--- src/rtl/alb_word_ctrl_if.sv ---
// alb_word_ctrl_if
// Operand/flag bus between a word controller and one 4-bit ALB.
//   R, S  : nibble operands        (controller -> ALB)
//   CI    : carry into the nibble  (controller -> ALB)
//   I     : ALB function select    (controller -> ALB)
//   F     : nibble result          (ALB -> controller)
//   CO, VO, NO, ZO : carry, overflow, negative, zero of the nibble
// master = the controller (initiating end), slave = the ALB.
interface alb_word_ctrl_if;
  logic [3:0] R;
  logic [3:0] S;
  logic       CI;
  logic [1:0] I;
  logic [3:0] F;
  logic       CO;
  logic       VO;
  logic       NO;
  logic       ZO;

  modport master (output R, S, CI, I, input F, CO, VO, NO, ZO);
  modport slave  (input R, S, CI, I, output F, CO, VO, NO, ZO);
endinterface

--- src/rtl/alb_word_ctrl.sv ---
// alb_word_ctrl
// Runs a W-bit (W = 4*N_NIB) operation on a 4-bit ALB, one nibble per step,
// least significant nibble first, chaining the ALB carry between nibbles.
// Ports:
//   clk, reset (async, active low)
//   start, op[1:0], a_in[W], b_in[W], cin : request, sampled only when idle
//   busy, done                            : handshake status
//   result[W], c_out, v_out, n_out, z_out : assembled word result and flags
//   alb (master modport)                  : operand/flag bus to the ALB
module alb_word_ctrl #(
  parameter int N_NIB   = 4,
  parameter int ALB_LAT = 0
) (
  input  logic                 clk,
  input  logic                 reset,
  input  logic                 start,
  input  logic [1:0]           op,
  input  logic [4*N_NIB-1:0]   a_in,
  input  logic [4*N_NIB-1:0]   b_in,
  input  logic                 cin,
  output logic                 busy,
  output logic                 done,
  output logic [4*N_NIB-1:0]   result,
  output logic                 c_out,
  output logic                 v_out,
  output logic                 n_out,
  output logic                 z_out,
  alb_word_ctrl_if.master      alb
);

  localparam int W     = 4 * N_NIB;
  localparam int NIB_W = (N_NIB > 1) ? $clog2(N_NIB) : 1;
  localparam logic [NIB_W-1:0] LAST_NIB  = NIB_W'(N_NIB - 1);
  // The WAIT counter starts at ALB_LAT-1 so the last WAIT cycle is the one
  // where it reads zero.
  localparam logic [1:0]       WAIT_INIT = 2'((ALB_LAT > 0) ? ALB_LAT - 1 : 0);

  typedef enum logic [1:0] {IDLE, ISSUE, WAIT, DONE} state_t;

  state_t           state_reg;
  logic [W-1:0]     a_reg;
  logic [W-1:0]     b_reg;
  logic [1:0]       op_reg;
  logic             cin_reg;
  logic [NIB_W-1:0] nib_idx_reg;
  logic [1:0]       wait_cnt_reg;
  logic             zacc_reg;
  logic             carry_reg;
  logic [W-1:0]     res_acc_reg;

  logic [3:0]       a_nib [N_NIB];
  logic [3:0]       b_nib [N_NIB];
  logic [W-1:0]     merged;
  logic             active;
  logic             arith;
  logic             sample;
  logic             last_nib;

  // Nibble views of the latched operands, and the working result with the
  // current ALB output dropped into the active nibble slot.
  genvar gi;
  generate
    for (gi = 0; gi < N_NIB; gi++) begin : g_nib
      assign a_nib[gi] = a_reg[4*gi +: 4];
      assign b_nib[gi] = b_reg[4*gi +: 4];
      assign merged[4*gi +: 4] = (nib_idx_reg == NIB_W'(gi)) ? alb.F
                                                              : res_acc_reg[4*gi +: 4];
    end
  endgenerate

  // Ops 00 (subtract) and 10 (add) use the carry chain; 01/11 are logic ops.
  assign arith    = ~op_reg[0];
  assign active   = (state_reg == ISSUE) || (state_reg == WAIT);
  assign last_nib = (nib_idx_reg == LAST_NIB);
  assign sample   = ((state_reg == ISSUE) && (ALB_LAT == 0)) ||
                    ((state_reg == WAIT) && (wait_cnt_reg == 2'd0));

  // ALB inputs decode only from registered state; nothing here depends on
  // the ALB outputs.
  always_comb begin
    alb.R  = 4'd0;
    alb.S  = 4'd0;
    alb.I  = 2'd0;
    alb.CI = 1'b0;
    if (active) begin
      alb.R = a_nib[nib_idx_reg];
      alb.S = b_nib[nib_idx_reg];
      alb.I = op_reg;
      if (arith) begin
        alb.CI = (nib_idx_reg == '0) ? cin_reg : carry_reg;
      end
    end
  end

  always_ff @(posedge clk or negedge reset) begin
    if (!reset) begin
      state_reg    <= IDLE;
      a_reg        <= '0;
      b_reg        <= '0;
      op_reg       <= '0;
      cin_reg      <= 1'b0;
      nib_idx_reg  <= '0;
      wait_cnt_reg <= '0;
      zacc_reg     <= 1'b0;
      carry_reg    <= 1'b0;
      res_acc_reg  <= '0;
      busy         <= 1'b0;
      done         <= 1'b0;
      result       <= '0;
      c_out        <= 1'b0;
      v_out        <= 1'b0;
      n_out        <= 1'b0;
      z_out        <= 1'b0;
    end else begin
      done <= 1'b0;
      case (state_reg)
        IDLE: begin
          if (start) begin
            a_reg       <= a_in;
            b_reg       <= b_in;
            op_reg      <= op;
            cin_reg     <= cin;
            nib_idx_reg <= '0;
            zacc_reg    <= 1'b1;
            busy        <= 1'b1;
            state_reg   <= ISSUE;
          end
        end
        ISSUE: begin
          if (ALB_LAT != 0) begin
            wait_cnt_reg <= WAIT_INIT;
            state_reg    <= WAIT;
          end
        end
        WAIT: begin
          if (wait_cnt_reg != 2'd0) begin
            wait_cnt_reg <= wait_cnt_reg - 2'd1;
          end
        end
        DONE: begin
          busy      <= 1'b0;
          state_reg <= IDLE;
        end
        default: state_reg <= IDLE;
      endcase

      // Sampling overrides the per-state next-state choice above.
      if (sample) begin
        res_acc_reg <= merged;
        zacc_reg    <= zacc_reg & alb.ZO;
        carry_reg   <= alb.CO;
        if (last_nib) begin
          result    <= merged;
          c_out     <= arith & alb.CO;
          v_out     <= arith & alb.VO;
          n_out     <= alb.NO;
          z_out     <= zacc_reg & alb.ZO;
          done      <= 1'b1;
          state_reg <= DONE;
        end else begin
          nib_idx_reg <= nib_idx_reg + 1'b1;
          state_reg   <= ISSUE;
        end
      end
    end
  end

endmodule

--- src/flat_wrapper.sv ---
// flat-port wrapper written by rule: the top's interface ports become plain ports
module alb_word_ctrl_flat 
#(
  parameter int N_NIB   = 4,
  parameter int ALB_LAT = 0
)
  (clk, reset, start, op, a_in, b_in, cin, busy, done, result, c_out, v_out, n_out, z_out, alb_R, alb_S, alb_CI, alb_I, alb_F, alb_CO, alb_VO, alb_NO, alb_ZO);
  alb_word_ctrl_if alb_i ();
  input  logic clk;
  input  logic reset;
  input  logic start;
  input  logic [1:0] op;
  input  logic [4*N_NIB-1:0] a_in;
  input  logic [4*N_NIB-1:0] b_in;
  input  logic cin;
  output logic busy;
  output logic done;
  output logic [4*N_NIB-1:0] result;
  output logic c_out;
  output logic v_out;
  output logic n_out;
  output logic z_out;
  output wire logic [$bits(alb_i.R)-1:0] alb_R;
  output wire logic [$bits(alb_i.S)-1:0] alb_S;
  output wire logic [$bits(alb_i.CI)-1:0] alb_CI;
  output wire logic [$bits(alb_i.I)-1:0] alb_I;
  input wire logic [$bits(alb_i.F)-1:0] alb_F;
  input wire logic [$bits(alb_i.CO)-1:0] alb_CO;
  input wire logic [$bits(alb_i.VO)-1:0] alb_VO;
  input wire logic [$bits(alb_i.NO)-1:0] alb_NO;
  input wire logic [$bits(alb_i.ZO)-1:0] alb_ZO;
  assign alb_R = alb_i.R;
  assign alb_S = alb_i.S;
  assign alb_CI = alb_i.CI;
  assign alb_I = alb_i.I;
  assign alb_i.F = alb_F;
  assign alb_i.CO = alb_CO;
  assign alb_i.VO = alb_VO;
  assign alb_i.NO = alb_NO;
  assign alb_i.ZO = alb_ZO;
  alb_word_ctrl #(.N_NIB(N_NIB), .ALB_LAT(ALB_LAT)) u_core (.clk(clk), .reset(reset), .start(start), .op(op), .a_in(a_in), .b_in(b_in), .cin(cin), .busy(busy), .done(done), .result(result), .c_out(c_out), .v_out(v_out), .n_out(n_out), .z_out(z_out), .alb(alb_i));
endmodule
--- config.mk ---
export PLATFORM = asap7
export DESIGN_NAME = alb_word_ctrl_flat
export DESIGN_NICKNAME = d
export VERILOG_FILES = /design/src/rtl/alb_word_ctrl_if.sv /design/src/rtl/alb_word_ctrl.sv /design/src/flat_wrapper.sv
export SDC_FILE = /design/constraint.sdc
export NUM_CORES = 1
export LEC_CHECK = 0
export ABC_AREA = 1
export BUFFER_PORTS_ARGS = -buffer_cell BUFx2_ASAP7_75t_R
export CAP_MARGIN = 20
export CORE_ASPECT_RATIO = 1.5
export CORE_MARGIN = 1
export CORE_UTILIZATION = 55
export CORNER = BC
export DETAILED_ROUTE_END_ITERATION = 8
export PLACE_DENSITY = 0.85
export SYNTH_ARGS = -nofsm -noshare
export SYNTH_HDL_FRONTEND = slang
export SYNTH_SLANG_ARGS = --single-unit
--- constraint.sdc ---
# times in ps, capacitances in fF
create_clock -name clk -period 247 [get_ports clk]
set_input_delay 49.4 -clock clk [delete_from_list [all_inputs] [get_ports clk]]
set_output_delay 49.4 -clock clk [all_outputs]
set_load 5 [all_outputs]
==> results_dict.tcl, run 1 <==
set metrics [dict create \
    status "completed" \
    max_cap_viol_count 0 \
    timing.final.crit_share_pct 98.29 \
    crit_required_ps 198 \
    start_util_pct 56.01 \
    die_x_um 11.09 \
    drc 0 \
    vdd_drop_max_mv 10.41 \
    root_buffer "BUFx4" \
    fp.dieH_um 15.64 \
    synth_top_cell_area_share_pct 44.47 \
    antenna_cells 0 \
    ys_warn_count 1 \
    wl_um 1261 \
    start_kind "flip-flop" \
    coreArea_um2 121.7 \
    ios 79 \
    setup_viol 0 \
    grt_use_total_pct 9.090 \
    cts_tree "built" \
    end_kind "primary output" \
    hold_violations 0 \
    drt_pass1_iterations 4 \
    viasPerCell 6.056 \
    vias 4469 \
    clk_latency_ps 48 \
    nets 679 \
    max_slew_margin_pct 66.32 \
    synth_seq_cells 80 \
    avgSynthCellArea_um2 0.1492 \
    powerDensity_nw_per_um2 39410 \
    area_delta_synth_final_pct 20.23 \
    hold_buffers 0 \
    drtAntennaViolNets 0 \
    gp_congestion 0.5450 \
    portBuffers 78 \
    die_area_um2 173.4 \
    avgRoutedWirePerCell_um 1.709 \
    arrival_ps 193 \
    final_max_slew_viol_count 0 \
    netlist_top_cells_area "DFFASRHQNx1 (44%), OAI21x1 (8.4%), NAND3x1 (7.3%)" \
    htreeDepth 3 \
    rows 50 \
    drive_gt1_share_pct 26.18 \
    grt_pass1_wl_um 2017 \
    netlist_instances 457 \
    design_area_um2 81.98 \
    skew_ps 4.396 \
    hold_path_class "in -> reg" \
    cp_max_fo 5 \
    drt_iter0_markers 115 \
    clockBufferDepth 2 \
    cts_made_buffers 9 \
    fin_tns_setup_ps 0 \
    yosys.area.top_type "DFFASRHQNx1" \
    p_leak_nw 38.17 \
    worst_slew_pin_slew_ps 107.8 \
    rsz0062_at_grt "yes" \
    dpl.hpwl_um 937.3 \
    synth.distinct_cells 27 \
    yosysSeqAreaShare_pct 44.47 \
    max_freq_ghz 4.119 \
    grt_pass1_vias 4322 \
    path_clk_slew_ps 19 \
    mappedNetlistArea_um2 68.19 \
    overflow 0 \
    grt_max_degree 55 \
    period_needed_ps 242.8 \
    crit_type "reg -> out" \
    cts_num_sinks 80 \
    place_area_um2 77.39 \
]
==> final timing paths <==
| path | from | to | slack, ps | cells past startpoint |
|---|---|---|---|---|
| setup / recovery | u_core.nib_idx_reg[0] | alb_R[3] | 4 | 6 |
| hold / removal | b_in[10] | u_core.b_reg[10] | 12 | 2 |
| setup reg to reg | u_core.nib_idx_reg[0] | u_core.result[13] | 27 | 9 |
| hold reg to reg | u_core.res_acc_reg[14] | u_core.res_acc_reg[14] | 38 | 1 |
| max in group asynchronous | reset | u_core.res_acc_reg[11] | 168 | 2 |
| min in group asynchronous | reset | u_core.result[2] | 16 | 1 |
==> layout make-up <==
| cell class | count | area (µm²) |
|---|---|---|
| Tap cell | 100 | 2.916 |
| Multi-Input combinational cell | 269 | 30.30 |
| Fill cell | 631 | 39.76 |
| Clock buffer | 13 | 1.633 |
| Tie cell | 80 | 3.499 |
| Inverter | 80 | 3.674 |
| Timing Repair Buffer | 112 | 9.317 |
| Clock inverter | 3 | 0.2479 |
| Sequential cell | 80 | 30.33 |
| Timing Repair inverter | 1 | 0.07290 |
==> timing repair <==
item | in CTS | in global routing
gates resized for setup | 9 | 17
setup buffers | 12 | 8
pin swaps | 2 | 4
cloned | 2 | 1
setup endpoints to repair | 11 | 11
==> kinds of logic (layout without fill, tap and decap cells) <==
| family | count (synthesis) | in the layout | share of synthesized area [%] |
|---|---|---|---|
| AND/OR/NAND/NOR | 147 | 149 | 23.90 |
| AO/OA/AOI/OAI | 119 | 119 | 19.59 |
| buffers and inverters | 109 | 209 | 11.74 |
| flip-flops | 80 | 80 | 44.47 |
| other | 1 | 80 | 0.06414 |
| XOR/XNOR | 1 | 1 | 0.2352 |
==> critical path, cell delays in order (launching register included) <==
cell and delay (ps):
DFFASRHQNx1 45, BUFx3 22, BUFx6f 16, NOR2x2 15, AOI22x1 14, AOI21x1 11
BUFx3 18
==> metal layers <==
layer / vias to the layer above / global-route usage (%) / wire, µm
M1: 1709 / - / -
M2: 2461 / 18.56 / 412
M3: 261 / 20.02 / 699
M4: 38 / 3.026 / 115
M5: 0 / 2.508 / 34
M6: 0 / 0 / 0
M7: - / 0 / 0
==> cells in the final DEF (no fill, tap or decap), drive strengths merged <==
cell type,synthesis,final
AND2,3,4
AND3,1,1
AND4,1,1
AO21,36,36
AO22,1,1
AOI21,16,16
AOI22,17,17
BUF,29,125
DFFASRHQN,80,80
INV,80,84
NAND2,64,64
NAND3,31,31
NOR2,46,47
OAI21,49,49
OR2,1,1
TIEHI,1,80
XOR2,1,1
==> power breakdown <==
group / internal (mW) / switching, mW / total [mW]
Clock: 0.172 / 0.171 / 0.343
Sequential: 0.779 / 0.160 / 0.939
Combinational: 0.701 / 1.25 / 1.95
Total: 1.65 / 1.58 / 3.23
==> synth_stat cells <==
cell type / n
INVx4: 1
AO22x2: 1
NAND2x2: 17
NOR2x1: 43
XOR2x2: 1
AOI21x1: 16
AND3x1: 1
AO21x1: 36
AND2x2: 3
OAI21x1: 49
BUFx3: 5
NOR2x2: 3
INVx1: 75
BUFx12f: 7
NAND2x1: 47
OR2x2: 1
BUFx4f: 2
BUFx10: 1
AOI22x1: 17
TIEHIx1: 1
NAND3x1: 31
AND4x1: 1
INVx3: 1
DFFASRHQNx1: 80
BUFx6f: 9
BUFx2: 5
INVx2: 3
==> stage by stage <==
step | setup WS [ps] | total power [mW] | hold WS [ps] | utilization, % | instances
after global routing | -5.414 | 3.340 | 8.872 | 67.34 | 738
after CTS | 0.4851 | 3.166 | 11.10 | 66.41 | 729
after global placement | 12.77 | 2.717 | 37.72 | 63.57 | 699
after floorplan | 52.60 | 2.673 | 32.50 | - | 536
after detailed placement | 9.317 | 2.744 | 38.27 | 63.57 | 699
final | 4.231 | 3.231 | 11.99 | 67.34 | 738
Power figures use the tool's default switching activity.
==> run 2: changes to the inputs <==
- ABC_AREA: 1 -> default
- PLACE_DENSITY: 0.85 -> 0.86
==> run 2 against run 1 <==
Compared with the run above:
- the run now ends with negative setup slack unresolved
- synthesized area shrank 19%
- clock-buffer cell count grew 1
- critical path depth shrank 1
- fmax shrank 1.9%
- sequential share of layout area grew 5.2 points
- register-to-register slack gained 11 ps
- die area shrank 16%
- final cell count shrank 16%
- utilization grew 3.0 points
- non-clock buffer count shrank 15
- largest cell class unchanged
- highest routed layer unchanged
==> results_dict.tcl, run 2 <==
set metrics [dict create \
    netlist_top_cells_area "DFFASRHQNx1 (53%), AO21x1 (7.1%), NAND2x1 (5.5%)" \
    fp.dieH_um 14.27 \
    vias 3785 \
    setup_slack_ps -0.3861 \
    hold_path_class "in -> async" \
    vdd_drop_max_mv 9.576 \
    clockPowerShare_pct 11.8 \
    timing.final.crit_share_pct 100.2 \
    path_clk_slew_ps 17 \
    synth_top_cell_area_share_pct 52.89 \
    wl_um 1041 \
    hold_violations 0 \
    drt_pass1_iterations 4 \
    status "finished with violations" \
    cts_num_sinks 77 \
    drive_gt1_share_pct 35.03 \
    worst_slew_pin_slew_ps 101.3 \
    switchingPower_mw 1.122 \
    critPathBufInv 2 \
    dpl.hpwl_um 813.2 \
    synth.distinct_cells 28 \
    cp_cell_sequence "BUFx6f > NAND2x1 > OA211x2 > OA21x2 > BUFx6f" \
    arrival_ps 198 \
    yosys.area.top_type "DFFASRHQNx1" \
    combPwrFrac_pct 54.0 \
    max_slew_margin_pct 68.33 \
    cts_tree "built" \
    final_core_util_pct 70.37 \
    overflow 0 \
    r2r_slack_ps 38 \
    drt_iter0_markers 71 \
    grt_pass1_vias 3692 \
    setup_viol 1 \
    htreeDepth 3 \
    violations "negative setup slack" \
    synth_commonest_cells "DFFASRHQNx1 (77), AO21x1 (45), INVx1 (44)" \
    clockBufferDepth 2 \
    p_sw_share_pct 40.25 \
    p_seq_share_pct 34.2 \
    start_kind "flip-flop" \
    crit_type "reg -> out" \
    critPathSlowestCell "DFFASRHQNx1" \
    end_kind "primary output" \
    p_int_mw 1.666 \
    coreArea_um2 98.42 \
    area_delta_synth_final_pct 25.50 \
    nets 574 \
    die_area_um2 145.2 \
    synth.most_common_cell "DFFASRHQNx1" \
    final_cell_count_no_fill 621 \
    gp_congestion 0.5567 \
    netlist_instances 365 \
    powerDensity_nw_per_um2 40260 \
    grt_max_degree 37 \
    dp.cells 599 \
    critPathMostFrequentCell "BUFx6f" \
    avgRoutedWirePerCell_um 1.676 \
    slowest_delay_ps 55 \
    ios 79 \
    grt_use_total_pct 9.308 \
    die_x_um 10.18 \
    cts_made_buffers 9 \
    mappedNetlistArea_um2 55.19 \
    crit_required_ps 198 \
    final_cell_mix "DFFASRHQNx1 (77), TIEHIx1 (77), BUFx2 (71)" \
    synth_seq_cells 77 \
    drc 0 \
    portBuffers 78 \
    root_buffer "BUFx4" \
    yosysSeqAreaShare_pct 52.89 \
    rows 45 \
    drtAntennaViolNets 0 \
    cp_max_fo 20 \
    max_freq_ghz 4.042 \
    start_util_pct 56.07 \
    clk_latency_ps 47 \
    ys_warn_count 1 \
    synth_flop_cell "DFFASRHQNx1" \
    grt_pass1_wl_um 1713 \
    path_delay_family "flip-flops" \
    max_cap_viol_count 0 \
    skew_ps 3.086 \
    period_needed_ps 247.4 \
    avgSynthCellArea_um2 0.1512 \
    final_max_slew_viol_count 0 \
    synthArstFlopShare_pct 100.0 \
    viasPerCell 6.095 \
    hold_buffers 0 \
    antenna_cells 0 \
    rsz0062_at_grt "yes" \
    p_leak_nw 32.24 \
]
==> run 2: cell types whose count changed after synthesis, sizes merged, moves of 9 or more <==
cell   change
NAND3     -31
AOI22      -9
OAI22     +11
OA21      +13
NOR2      -25
OAI21     -44
AND2      +27
NAND2     -27
OA211     +22
AO21      +10
INV       -33
==> run 2: cell families after synthesis <==
| logic type | synth area share, % |
|---|---|
| compound gates | 23.33 |
| buf+inv | 7.318 |
| flops | 52.89 |
| other cells | 0.07926 |
| simple gates | 16.38 |
==> run 2: layer usage <==
layer  track usage [%]  wire, µm
M2               18.78       326
M3               19.70       562
M4               3.275       110
M5               3.754        41
M6                   0         0
M7                   0         0
==> run 2: metrics by stage <==
stage | TNS, ps | hold slack, ps | worst slack, ps | total power [mW] | area (µm²)
final | -0.3861 | 12.42 | -0.3861 | 2.788 | 69.26
after global routing | -24.95 | 10.32 | -5.204 | 2.878 | 69.26
after CTS | -4.570 | 13.11 | -1.896 | 2.715 | 68.35
after detailed placement | 0 | 38.01 | 34.45 | 2.361 | 65.97
after global placement | 0 | 37.76 | 36.46 | 2.336 | 65.97
after floorplan | 0 | 32.50 | 33.93 | 2.131 | 58.51
==> run 2: final timing paths <==
kind                                         endpoint  depth (start not counted)                   from
worst max-delay path                         alb_R[2]                          5  u_core.nib_idx_reg[0]
worst min-delay path                  u_core.b_reg[7]                          1                  reset
worst max register to register           u_core.z_out                          5    u_core.state_reg[1]
worst min register to register  u_core.res_acc_reg[8]                          1  u_core.res_acc_reg[8]
max in group asynchronous             u_core.a_reg[5]                          2                  reset
min in group clk                     u_core.b_reg[10]                          2               b_in[10]
==> run 2: final cells by class <==
class / instances / area, µm²
inverter: 47 / 2.187
tie: 77 / 3.368
tap: 90 / 2.624
clock buffer: 14 / 1.808
sequential: 77 / 29.19
timing repair buffer: 97 / 8.106
fill: 494 / 29.16
multi-input combinational: 219 / 21.97
==> run 2: power groups by stage <==
| stage | Combinational [mW] | Clock (mW) | Sequential, mW |
|---|---|---|---|
| 3_3_place_gp | 1.37 | 0 | 0.967 |
| 2_1_floorplan | 1.19 | 0 | 0.941 |
| 4_1_cts | 1.43 | 0.330 | 0.958 |
| 5_1_grt | 1.57 | 0.345 | 0.967 |
| 3_5_place_dp | 1.39 | 0 | 0.974 |
| 6_report | 1.50 | 0.330 | 0.954 |
==> run 2: worst reg2reg max path: stages, from the launching register on <==
cell and delay (ps):
DFFASRHQNx1 54, BUFx3 20, BUFx3 16, OR3x1 41, NAND2x2 38, AO22x1 27
==> run 2: timing repair <==
item | CTS | global route
pin swaps | 1 | 0
resized for setup | 10 | 21
endpoints found under the hold margin | 0 | 0
setup buffers | 4 | 4
endpoints found under the setup margin | 9 | 10
==> run 3: changes to the inputs <==
- SETUP_SLACK_MARGIN: default -> 5.0
==> run 3 against run 2 <==
Compared with the run above:
- the run still ends with negative setup slack unresolved
- register-to-register slack lost 3 ps
- non-clock buffer count is 12 higher
- critical path type unchanged
- final cell count rose by 2.3%
- largest cell class unchanged
- highest routed layer unchanged
- clock skew up 0.13 ps
- worst setup slack lost 1.6 ps
- critical path depth is 1 higher
==> results_dict.tcl, run 3 (synthesis gave the netlist of run 2 again) <==
set metrics [dict create \
    setup_viol 5 \
    grt_pass1_wl_um 1770 \
    drc 0 \
    path_clk_slew_ps 17 \
    fin_tns_setup_ps -5.659 \
    ios 79 \
    timing.final.crit_share_pct 100.8 \
    worst_slew_pin_slew_ps 99.49 \
    htreeDepth 3 \
    max_slew_margin_pct 68.91 \
    p_leak_nw 33.56 \
    combPwrFrac_pct 55.4 \
    p_int_mw 1.722 \
    powerDensity_nw_per_um2 40550 \
    drt_pass1_iterations 4 \
    dpl.hpwl_um 813.2 \
    dp.cells 599 \
    final_cell_mix "DFFASRHQNx1 (77), TIEHIx1 (77), BUFx2 (70)" \
    arrival_ps 200 \
    fillers 490 \
    grt_pass1_vias 3800 \
    start_kind "flip-flop" \
    violations "negative setup slack" \
    grt_use_total_pct 9.570 \
    die_x_um 10.18 \
    cts_made_buffers 9 \
    final_core_util_pct 71.90 \
    cts_tree "built" \
    gp_congestion 0.5567 \
    area_delta_synth_final_pct 28.22 \
    end_kind "primary output" \
    wl_m4_um 113 \
    r2r_slack_ps 35 \
    finalPower_mw 2.869 \
    crit_type "reg -> out" \
    reg2reg_depth 5 \
    holdWs_ps 12.67 \
    critPathSlowestCell "DFFASRHQNx1" \
    max_freq_ghz 4.016 \
    status "finished with violations" \
    overflow 0 \
    switchingPower_mw 1.147 \
    clockBufferDepth 2 \
    rows 45 \
    grt_max_degree 37 \
    vias 3904 \
    hold_path_class "in -> async" \
    critPathLaunch "u_core.nib_idx_reg[0]" \
    nets 588 \
    clk_latency_ps 46 \
    r2r-start "u_core.state_reg[1]" \
    m3_length_um 584 \
    slowest_delay_ps 51 \
    drive_gt1_share_pct 36.51 \
    clockPowerShare_pct 11.4 \
    fp.dieH_um 14.27 \
    drtAntennaViolNets 0 \
    antenna_cells 0 \
    vdd_drop_max_mv 9.377 \
    cp_max_fo 5 \
    r2r_end "u_core.n_out" \
    max_cap_viol_count 0 \
    viasPerCell 6.148 \
    start_util_pct 56.07 \
    preCtsSetupSlack_ps 34.45 \
    avgRoutedWirePerCell_um 1.696 \
    root_buffer "BUFx4" \
    cp_cell_sequence "BUFx3 > BUFx6f > NAND2x1 > OA211x2 > OA21x2 > BUFx6f" \
    place_area_um2 65.97 \
    final_cell_count_no_fill 635 \
    final_max_slew_viol_count 0 \
    wl_m2_um 336 \
    p_seq_share_pct 33.2 \
    rsz0062_at_grt "yes" \
    design_area_um2 70.76 \
    hold_violations 0 \
    drt_iter0_markers 91 \
    cts_num_sinks 77 \
    skew_ps 3.212 \
    timing.critical_path.to "alb_R[3]" \
    die_area_um2 145.2 \
    p_sw_share_pct 39.99 \
    setup_slack_ps -2.005 \
    coreArea_um2 98.42 \
    portBuffers 78 \
    critPathMostFrequentCell "BUFx6f" \
    period_needed_ps 249.0 \
    wl_um 1077 \
    crit_required_ps 198 \
]
==> run 3: changes by cell type in the layout (fill, tap and decap cells not counted) <==
cell / before / now
NAND2x2: 3 / 4
INVx2: 2 / 1
BUFx2: 71 / 70
BUFx6f: 11 / 14
BUFx3: 16 / 26
INVx1: 43 / 44
AND2x2: 29 / 28
INVx3: 0 / 1
AND2x4: 1 / 2
==> run 3: how the worst min path moves through the flow <==
stage                                 end  cells past startpoint
floorplan                 u_core.a_reg[0]                      0
global placement    u_core.res_acc_reg[8]                      1
detailed placement  u_core.res_acc_reg[7]                      1
CTS                       u_core.b_reg[9]                      2
global route              u_core.b_reg[9]                      2
finish                    u_core.b_reg[7]                      1
==> run 3: repair_timing <==
item | in CTS | in global routing
pin swaps | 11 | 10
cloned | 2 | 2
gates resized for setup | 34 | 10
setup buffers | 10 | 8
hold buffers | 0 | 0
setup endpoints to repair | 11 | 11
==> run 3: critical path, delay by kind of cell (launching register included) <==
kind	cells	cell delay, ps
buffers and inverters	3	50
DFF	1	51
AOI/OAI and AO/OA	2	44
and+or+nand+nor	1	6
==> run 3: layout make-up <==
cell class | instances | area [µm²] | share of cell area, %
tap | 90 | 2.624 | 3.709
timing repair buffer | 109 | 9.346 | 13.21
tie | 77 | 3.368 | 4.760
timing repair inverter | 1 | 0.04374 | 0.06182
multi-input combinational | 220 | 22.18 | 31.34
clock buffer | 14 | 1.808 | 2.555
sequential | 77 | 29.19 | 41.25
inverter | 47 | 2.202 | 3.111
==> run 3: layer usage <==
| layer | up-vias | global-route usage [%] | part of all wire [%] |
|---|---|---|---|
| M4 | 52 | 3.304 | 10 |
| M6 | 0 | 0 | 0 |
| M3 | 242 | 20.18 | 54 |
| M5 | 0 | 3.866 | 4.0 |
| M2 | 2128 | 19.47 | 31 |
| M1 | 1482 | - | - |
| M7 | - | 0 | 0 |
==> run 3: power groups by stage <==
stage	clock, mW	combinational [mW]	sequential, mW
floorplan	0	1.19	0.941
global placement	0	1.37	0.967
detailed placement	0	1.39	0.974
CTS	0.330	1.52	0.956
global route	0.345	1.65	0.965
finish	0.328	1.59	0.952
